### src/rtl/spi_flash_init_ctrl.sv
// spi_flash_init_ctrl: SPI mode-0 initiator that takes the quad flash from
// power-up to quad-ready. On start it sends WREN (0x06), then WRSR (0x01 + SR1,
// SR2), then polls RDSR (0x05) until BUSY clears or POLL_LIMIT frames have run.
// Optional feature: define SPI_FLASH_INIT_VERIFY_EN to also compare the final
// captured SR1[7:2] against the written value and flag a mismatch as error.
module spi_flash_init_ctrl #(
  parameter int unsigned CLK_DIV    = 2,   // ACLK cycles per SCLK half-period
  parameter int unsigned CS_GAP     = 4,   // min ACLK cycles CS high between frames
  parameter int unsigned POLL_LIMIT = 255  // max RDSR frames before error
) (
  input  logic        ACLK,
  input  logic        ARESET,
  input  logic        start,
  input  logic [15:0] status_value,
  output logic        CS,
  output logic        CLOCK,
  output logic        IO0,
  input  logic        IO1,
  output logic        IO2,
  output logic        IO3,
  output logic        busy,
  output logic        done,
  output logic        error,
  output logic [7:0]  poll_count
);

  typedef enum logic [3:0] {
    IDLE, WREN, GAP1, WRSR, GAP2, RDSR, GAP3, CHECK, FIN
  } state_t;

  localparam logic [15:0] DIV_LAST = 16'(CLK_DIV - 1);
  localparam logic [15:0] GAP_LAST = 16'(CS_GAP - 1);
  localparam logic [7:0]  POLL_MAX = 8'(POLL_LIMIT);

  state_t      state_q, state_d;
  logic [23:0] sh_q;
  logic [23:0] frame_word;
  logic [4:0]  bit_q;
  logic [4:0]  nbits;
  logic [15:0] div_q;
  logic [15:0] gap_q;
  logic        active_q;
  logic        cs_q;
  logic        sclk_q;
  logic        io0_q;
  logic        done_q;
  logic        error_q;
  logic [15:0] sr_lat_q;
  logic [7:0]  pcnt_q;

  logic        frame_state;
  logic        in_gap;
  logic        launch;
  logic        half_tick;
  logic        last_bit;
  logic        frame_end;
  logic        gap_done;
  logic        accept;
  logic        set_done;
  logic        set_error;
  logic        busy_bit;

`ifdef SPI_FLASH_INIT_VERIFY_EN
  logic [7:0]  rx_q;
  logic        sr1_match;
  assign busy_bit  = rx_q[0];
  assign sr1_match = (rx_q[7:2] == sr_lat_q[15:10]);
`else
  logic        rx_bit_q;
  assign busy_bit  = rx_bit_q;
`endif

  assign frame_state = (state_q == WREN) || (state_q == WRSR) || (state_q == RDSR);
  assign in_gap      = (state_q == GAP1) || (state_q == GAP2) || (state_q == GAP3);
  // Each frame state spends one cycle with CS still high to load the shifter.
  assign launch      = frame_state && !active_q;
  assign half_tick   = (div_q == DIV_LAST);
  assign last_bit    = (bit_q == nbits - 5'd1);
  assign frame_end   = active_q && half_tick && sclk_q && last_bit;
  assign gap_done    = (gap_q == GAP_LAST);
  assign accept      = start && ((state_q == IDLE) || (state_q == FIN));

  assign CS         = cs_q;
  assign CLOCK      = sclk_q;
  assign IO0        = io0_q;
  assign IO2        = 1'b1;
  assign IO3        = 1'b1;
  assign busy       = (state_q != IDLE) && (state_q != FIN);
  assign done       = done_q;
  assign error      = error_q;
  assign poll_count = pcnt_q;

  // Frame length and left-aligned payload for the current frame state.
  always_comb begin
    nbits      = 5'd16;
    frame_word = {8'h05, 16'h0000};
    case (state_q)
      WREN: begin
        nbits      = 5'd8;
        frame_word = {8'h06, 16'h0000};
      end
      WRSR: begin
        nbits      = 5'd24;
        frame_word = {8'h01, sr_lat_q};
      end
      default: ;
    endcase
  end

  // State register.
  always_ff @(posedge ACLK or posedge ARESET) begin
    if (ARESET) state_q <= IDLE;
    else        state_q <= state_d;
  end

  // Next-state logic plus done/error set requests out of CHECK.
  always_comb begin
    state_d   = state_q;
    set_done  = 1'b0;
    set_error = 1'b0;
    case (state_q)
      IDLE, FIN: if (start) state_d = WREN;
      WREN:      if (frame_end) state_d = GAP1;
      GAP1:      if (gap_done) state_d = WRSR;
      WRSR:      if (frame_end) state_d = GAP2;
      GAP2:      if (gap_done) state_d = RDSR;
      RDSR:      if (frame_end) state_d = CHECK;
      GAP3:      if (gap_done) state_d = RDSR;
      CHECK: begin
        if (!busy_bit) begin
          state_d  = FIN;
          set_done = 1'b1;
`ifdef SPI_FLASH_INIT_VERIFY_EN
          set_error = !sr1_match;
`endif
        end else if (pcnt_q == POLL_MAX) begin
          state_d   = FIN;
          set_done  = 1'b1;
          set_error = 1'b1;
        end else begin
          state_d = GAP3;
        end
      end
      default:   state_d = IDLE;
    endcase
  end

  // Run status: latch on accepted start, sticky done/error, gap timer.
  always_ff @(posedge ACLK or posedge ARESET) begin
    if (ARESET) begin
      sr_lat_q <= '0;
      done_q   <= 1'b0;
      error_q  <= 1'b0;
      gap_q    <= '0;
    end else begin
      if (accept) begin
        sr_lat_q <= status_value;
        done_q   <= 1'b0;
        error_q  <= 1'b0;
      end
      if (set_done)  done_q  <= 1'b1;
      if (set_error) error_q <= 1'b1;
      gap_q <= in_gap ? gap_q + 16'd1 : '0;
    end
  end

  // SPI frame engine: SCLK low then high for CLK_DIV cycles per bit; MOSI
  // shifts on SCLK fall, MISO sampled on the edge that raises SCLK.
  always_ff @(posedge ACLK or posedge ARESET) begin
    if (ARESET) begin
      active_q <= 1'b0;
      cs_q     <= 1'b1;
      sclk_q   <= 1'b0;
      io0_q    <= 1'b0;
      sh_q     <= '0;
      bit_q    <= '0;
      div_q    <= '0;
      pcnt_q   <= '0;
`ifdef SPI_FLASH_INIT_VERIFY_EN
      rx_q     <= '0;
`else
      rx_bit_q <= 1'b0;
`endif
    end else begin
      if (accept) pcnt_q <= '0;
      if (launch) begin
        active_q <= 1'b1;
        cs_q     <= 1'b0;
        sclk_q   <= 1'b0;
        io0_q    <= frame_word[23];
        sh_q     <= {frame_word[22:0], 1'b0};
        bit_q    <= '0;
        div_q    <= '0;
      end else if (active_q) begin
        if (!half_tick) begin
          div_q <= div_q + 16'd1;
        end else begin
          div_q <= '0;
          if (!sclk_q) begin
            sclk_q <= 1'b1;
`ifdef SPI_FLASH_INIT_VERIFY_EN
            rx_q <= {rx_q[6:0], IO1};
`else
            rx_bit_q <= IO1;
`endif
          end else begin
            sclk_q <= 1'b0;
            if (last_bit) begin
              active_q <= 1'b0;
              cs_q     <= 1'b1;
              io0_q    <= 1'b0;
              if ((state_q == RDSR) && (pcnt_q != POLL_MAX)) pcnt_q <= pcnt_q + 8'd1;
            end else begin
              io0_q <= sh_q[23];
              sh_q  <= {sh_q[22:0], 1'b0};
              bit_q <= bit_q + 5'd1;
            end
          end
        end
      end
    end
  end

endmodule

### config.mk
export PLATFORM = asap7
export DESIGN_NAME = spi_flash_init_ctrl
export DESIGN_NICKNAME = d
export VERILOG_FILES = /design/src/rtl/spi_flash_init_ctrl.sv
export SDC_FILE = /design/constraint.sdc
export NUM_CORES = 1
export LEC_CHECK = 0
export ABC_AREA = 1
export CORE_UTILIZATION = 40
export CORNER = WC
export CTS_BUF_LIST = BUFx4_ASAP7_75t_R BUFx8_ASAP7_75t_R BUFx16f_ASAP7_75t_R
export CTS_CLUSTER_DIAMETER = 15
export CTS_CLUSTER_SIZE = 8
export DETAILED_ROUTE_END_ITERATION = 16
export DONT_BUFFER_PORTS = 1
export HOLD_SLACK_MARGIN = 2.0
export PLACE_DENSITY = 0.64
export SLEW_MARGIN = 20
export SYNTH_ARGS = -nofsm -noshare
export SYNTH_HDL_FRONTEND = slang
export SYNTH_SLANG_ARGS = --single-unit
### constraint.sdc
# times in ps, capacitances in fF
create_clock -name ACLK -period 2050 [get_ports ACLK]
set_input_delay 307.5 -clock ACLK [delete_from_list [all_inputs] [get_ports ACLK]]
set_output_delay 307.5 -clock ACLK [all_outputs]
set_load 10 [all_outputs]
# ---- After elaboration in Yosys (flattened, before gate mapping)
# Index checks and enable logic that the tools add are counted.
dict set report word_totals {
  ff_bits 96
  inputBits 20
  wordCells 130
}
dict set report classes {
  addsub 5
  eq_ne 21
  muxes 59
  bitwise 2
  n_reduce_logical 29
}
# operator n
set op_table {}
lappend op_table {{$mux W24} 5}
lappend op_table {{$mux W16} 4}
lappend op_table {{$mux W8} 7}
lappend op_table {{$pmux W19 S2} 1}
lappend op_table {{$add A16 B1 Y16 const B} 2}
lappend op_table {{$mux W4} 8}
lappend op_table {{$pmux W4 S7} 1}
lappend op_table {{$mux W1} 27}
lappend op_table {{$mux W5} 5}
lappend op_table {{$eq A16 B1 Y1 const B} 1}
lappend op_table {{$eq A16 B2 Y1 const B} 1}
lappend op_table {{$eq A4 B3 Y1 const B} 4}
lappend op_table {{$ne A2 B2 Y1 const B} 6}
lappend op_table {{$reduce_and A4 Y1} 3}
lappend op_table {{$reduce_bool A2 Y1} 6}
lappend op_table {{$pmux W5 S2} 1}
lappend op_table {{$add A8 B1 Y8 const B} 1}
lappend op_table {{$eq A4 B2 Y1 const B} 2}
lappend op_table {{$eq A8 B8 Y1 const B} 1}
lappend op_table {{$ne A8 B8 Y1 const B} 1}
lappend op_table {{$logic_and A1 B1 Y1} 7}
lappend op_table {{$reduce_and A6 Y1} 1}
lappend op_table {{$add A5 B1 Y5 const B} 1}
lappend op_table {{$eq A5 B5 Y1} 1}
lappend op_table {{13 further kinds} 19}

# ---- Longest topological paths before layout
# Gate-level depths: netlist (run 1).
dict set report logic_depth {
  ltp_word 10
  depth_mapped 12
  mapped_depth_nobuf 11
}

# ---- Worst setup path after synthesis (run 1)
# OpenSTA, ideal clock, no wires.
dict set report synth_timing {
  path_kind {register to output}
  startpoint {register state_q[0]}
  endpoint {output port busy}
  arrival_ps 243.7
  path_slack_ps 1498.8
  path_stages_with_launch 3
  cell_sequence {DFFASRHQNx1 -> AND3x1 -> INVx1}
}
dict set report synth_via {
  elab_chain_len 2
  word_cells_on_any_way 3
  classes_between {eq/ne: 1; reduce/logical: 2}
}
# element line_no
set synth_lines {}
lappend synth_lines {{from (decl)} 35} ;# state_t state_q, state_d;
lappend synth_lines {{from (signal assigned)} 113} ;# else state_q <= state_d;
lappend synth_lines {{$ne A4 B4 Y1 / $reduce_bool A4 Y1 (equally long branches)} 88} ;# assign busy = (state_q != IDLE) && (state_q != FIN);
lappend synth_lines {{$logic_and A1 B1 Y1 (*)} 88}
lappend synth_lines {{to (decl)} 21} ;# output logic busy,
# Mark *: on every way between the ends. The rest lies on a longest branch, timed or not.

# ---- Worst setup path in the final report (run 1)
# Ends and elaborated chain as after synthesis.

==> results of run 1 <==
[synth_stat cells]
cell / instances
NAND3x1: 8
TIEHIx1: 1
AOI21x1: 14
AO32x1: 4
AND3x1: 30
NAND2x1: 39
DFFASRHQNx1: 95
INVx2: 2
INVx6: 1
AO21x1: 64
OA21x2: 19
AND5x1: 1
NOR3x1: 3
OAI22x1: 13
OR3x1: 11
NAND2x2: 2
BUFx6f: 1
AND2x2: 15
BUFx3: 1
OR2x2: 1
OR5x1: 1
NOR2x1: 69
OA22x2: 4
XNOR2x2: 1
INVx1: 67
OAI21x1: 33
AND4x1: 9
BUFx12f: 1
INVx3: 1
OR4x1: 6
NOR2x2: 4
AOI221x1: 1
XOR2x2: 2
BUFx2: 19
[cells by family after synthesis]
logic type	after synthesis
other	1
XOR/XNOR	3
buffers and inverters	93
AND/OR/NAND/NOR	199
AO/OA/AOI/OAI	152
flip-flops	95
[worst max-delay path, cell delays in order (launching register included)]
cell         delay (ps)
DFFASRHQNx1         134
AND3x1               67
INVx1                71
[final cells by class]
class                           count  area (µm²)
Timing Repair Buffer                6       0.962
Multi-Input combinational cell    354        35.5
Sequential cell                    95        36.0
Clock inverter                      6       0.437
Tie cell                           97        4.24
Inverter                           71        3.28
Clock buffer                       10        1.02
Tap cell                          100        2.92
Fill cell                         935         102
[routing by layer]
metal | up-vias | GRT usage | wire (µm)
M1 | 1890 | - | -
M2 | 2861 | 0.157 | 513
M3 | 246 | 0.142 | 702
M4 | 34 | 0.0161 | 103
M5 | 0 | 0.0221 | 39
M6 | 0 | 0 | 0
M7 | - | 0 | 0
[flip-flops by register name, indices dropped and copies added, names as in the netlist]
signal and cells:
state_q 4, CS 1, sh_q 23, poll_count 8, div_q 16, bit_q 5
error 1, busy_bit 1, done 1, CLOCK 1, IO0 1, sr_lat_q 16
gap_q 16, active_q 1
[worst min path at each step]
stage,from,depth (start not counted),end,slack [ps]
after floorplan,sh_q[17],1,sh_q[17],79
after global placement,sh_q[17],1,sh_q[17],82
after global routing,sh_q[4],1,sh_q[5],80
final,sh_q[4],1,sh_q[5],80
after CTS,sh_q[4],1,sh_q[5],80
after detailed placement,sh_q[17],1,sh_q[17],83
[power by group through the flow]
stage	logic [µW]	clock network, µW	registers (µW)
final	54.8	22.1	59.8
after global routing	57.9	24.0	60.6
after detailed placement	54.4	0	60.8
after global placement	53.6	0	60.8
after floorplan	51.7	0	58.8
after CTS	54.6	22.8	59.8
[per-stage QoR]
stage,setup WS (ps),util,total power (µW)
2_1_floorplan,1163,-,110
3_3_place_gp,1412,0.442,114
3_5_place_dp,1402,0.442,115
4_1_cts,1368,0.449,137
5_1_grt,1357,0.454,143
6_report,1373,0.454,137
==> flow_summary.ini, run 1 <==
[outcome]
status = completed

[synth]
netlist_instances = 543
syn_avg_cell_area_um2 = 0.141
ys_seq_area_frac = 0.470
ys_seq_elements = 95
ys_top_cells_by_area = DFFASRHQNx1, NOR2x1, AO21x1, OAI21x1, NAND2x1
synth_warnings = 1
synth_comb_area_leader = simple AND/OR/NAND/NOR gates
yosysTopAreaCellShare = 0.470
synth-compound-area-share = 0.211
synth.largest_area_cell = DFFASRHQNx1
syn-cell-area_um2 = 76.7
synthSimpleGateAreaFrac = 0.246
synth-adder-area-share = 0
synth_cell_type_count = 34
synthXorXnorAreaFrac = 0.00628

[clock_tree]
clock_latency_ps = 97
cts-root-buf = BUFx4
cts_buffer_depth = 2
htreeDepth = 3
cts_hold_buf = 0
clock_sinks = 95
cts_inserted_buffers = 9
cts_resized = 0
postCtsSetupRepairBufs = 0
clk_pin_slew_ps = 41
cts_tree = done

[die]
fp.dieH_um = 15.8
dieArea_um2 = 251
row_count = 50
initial_core_util = 0.412
ios = 36
core-area_um2 = 186
die_w_um = 15.8

[layout]
syn2layout_area_growth_pct = 10.0
diodes = 0
finalNonFillerCells = 739
mostFrequentLayoutCells = TIEHIx1, DFFASRHQNx1, NOR2x1, INVx1, AO21x1
final_common_cell = TIEHIx1
fin_area_um2 = 84.4
post_route_cells_drive_above_1_share = 0.117
final_nets = 654

[timing]
max_freq_ghz = 1.48
finalHoldViolations = 0
setup_viol = 0
period_minus_slack_ps = 677
relSlewSlack = 0.252
slew_violations = 0
hold_slack_ps = 80.0
min_period_over_period = 0.330
rsz0062_at_grt = false
finClkSkew_ps = 7.39
setup_tns_ps = 0
worst_pin_slew_ps = 240

[global_routing]
grt_max_degree = 69
grt-ovfl-total = 0
track_usage = 0.0691
grt_pass1_vias = 4646
grt_first_pass_wirelength_um = 2240

[critical_path]
crit_required_ps = 1743
cp_max_fo = 6
critPathCapture = busy
r2r_setup_slack_ps = 1409
r2r-start = active_q
crit_arrival_ps = 370
path_class = flip-flop to output pin
critPathLaunchType = flip-flop
r2r.worst_path.cells = 6
regToRegEndpoint = bit_q[2]
startpoint = state_q[0]
endpoint_kind = output pin

[pwr]
ir_worst_vdd_mv = 0.480
combinationalPowerShare = 0.401
power_switching_uw = 56.4
internal_power_uw = 79.5
swShare = 0.412
power_density_nw_per_um2 = 1620
power.leakage_uw = 0.809
p_seq_frac = 0.437
clockPowerShare = 0.162

[drt]
drc = 0
vias = 5031
drtIter0Drc = 119
drt_wl_total_um = 1360
routed_via_density = 6.81
dr.pass1.iters = 4
wl_per_cell_um = 1.84
antenna_left = 0

[hold_path]
hold_path.class = flip-flop to flip-flop

[place]
dpl.hpwl_um = 982
place_inst = 719
portBuffers = 0
placed_area_um2 = 82.1
place.gp.congestion = 0.564

[run]
drv_cap = 0
(Power assumes the default switching activity.)
==> run 2: changes to the inputs <==
Settings changed: PLACE_DENSITY 0.64 to 0.66.
Clock period 2050 ps to 580 ps, I/O delays scaled along.
==> flow_summary.ini, run 2 (synthesis results as in run 1) <==
[outcome]
status = completed

[timing]
min_period_over_period = 0.938
rsz0062_at_grt = false
worst_pin_slew_ps = 198
setup_viol = 0
period_minus_slack_ps = 544
hold_slack_ps = 10.1
setup_tns_ps = 0
slew_violations = 0
relSlewSlack = 0.381
max_freq_ghz = 1.84
setup_slack_ps = 35.7
finClkSkew_ps = 8.88
finalHoldViolations = 0

[critical_path]
critPathLaunchType = flip-flop
startpoint = div_q[1]
path_class = flip-flop to flip-flop
endpoint_kind = flip-flop
cp_cell_sequence = INVx1, NOR2x1, NAND2x1, NOR2x1, NAND3x1, NOR2x2, BUFx2, BUFx2, OA22x2, OAI21x1
regToRegEndpoint = sh_q[3]
r2r.worst_path.cells = 10
crit_arrival_ps = 611
critPathCapture = sh_q[3]
crit_family = simple AND/OR/NAND/NOR gates
r2r-start = div_q[1]
cp.buffers_inverters = 3
cp_max_fo = 5
slowest_stage = DFFASRHQNx1
r2r_setup_slack_ps = 36
max_stage_delay_ps = 117
cp_num_cells = 10
crit_required_ps = 647

[drt]
dr.pass1.iters = 3
drc = 0
routed_via_density = 6.59
wl_per_cell_um = 1.77
drt_wl_total_um = 1390
vias = 5174
m3WireLength_um = 725
wl_m2_um = 528
wl_m4_um = 90
antenna_left = 0
drtIter0Drc = 102

[global_routing]
grt_first_pass_wirelength_um = 2270
grt-ovfl-total = 0
grt_pass1_vias = 4834
grt_max_degree = 62
track_usage = 0.0695

[layout]
mostFrequentLayoutCells = TIEHIx1, DFFASRHQNx1, NOR2x1, INVx1, AO21x1
multi_input_area_um2 = 35.5
final_common_cell = TIEHIx1
final_util = 0.476
regArea_um2 = 36.0
diodes = 0
syn2layout_area_growth_pct = 15.4
largest_reg_flops = 23
final_nets = 700
nFillCells = 966
post_route_cells_drive_above_1_share = 0.177
top_register = sh_q
fin_area_um2 = 88.5

[pwr]
power.leakage_uw = 0.877
ir_worst_vdd_mv = 1.75
power_density_nw_per_um2 = 5640

[die]
dieArea_um2 = 251
row_count = 50
die_w_um = 15.8
ios = 36
fp.dieH_um = 15.8
core-area_um2 = 186
initial_core_util = 0.412

[clock_tree]
cts_buffer_depth = 2
cts_tree = done
htreeDepth = 3
cts_resized = 0
cts_inserted_buffers = 9
clock_latency_ps = 100
clock_sinks = 95
cts-root-buf = BUFx4
clk_pin_slew_ps = 49

[place]
placed_area_um2 = 83.5
dpl.hpwl_um = 1020
portBuffers = 0
place.gp.congestion = 0.586
dp_worst_setup_slack_ps = 28.4

[hold_path]
hold_path.class = input port to flip-flop

[run]
drv_cap = 0
run 2: worst min path at each step:
stage | start | endpoint | slack, ps | cells after the start
finish | status_value[7] | sr_lat_q[7] | 10 | 2
global route | status_value[7] | sr_lat_q[7] | 2 | 2
CTS | start | poll_count[4] | 2 | 2
detailed placement | sh_q[17] | sh_q[17] | 83 | 1
global placement | sh_q[17] | sh_q[17] | 82 | 1
floorplan | sh_q[17] | sh_q[17] | 79 | 1
run 2: final cells by class:
| class | count | area share |
|---|---|---|
| flip-flops and latches | 95 | 0.407 |
| multi-input cells | 354 | 0.401 |
| repair buffers | 52 | 0.0501 |
| tie cells | 97 | 0.0480 |
| inverters | 71 | 0.0371 |
| well taps | 100 | 0.0330 |
| clock inverters | 7 | 0.0133 |
| clock buffers | 9 | 0.0104 |
run 2: what timing repair did:
action                     in CTS  in global routing
setup endpoints to repair       0                  6
setup buffers                   0                  2
hold buffers                   16                  9
hold endpoints to repair       16                 37
run 2: metal layers:
metal	vias up	GRT usage	share of wire
M1	1982	-	-
M6	0	0	0
M2	2927	0.157	0.38
M4	37	0.0154	0.065
M3	228	0.143	0.52
M7	-	0	0
M5	0	0.0235	0.031
run 2: where the power goes:
part           leakage, µW  total [µW]  switching [µW]  internal [µW]
logic                0.656         206             117           89.0
registers            0.192         206            35.3            170
clock network       0.0282        86.8            57.8           29.1
run 2: stage by stage:
stage                     instances  total power (µW)
after detailed placement        738               412
after CTS                       770               499
after global routing            785               519
after floorplan                 639               388
final                           785               499
after global placement          738               408
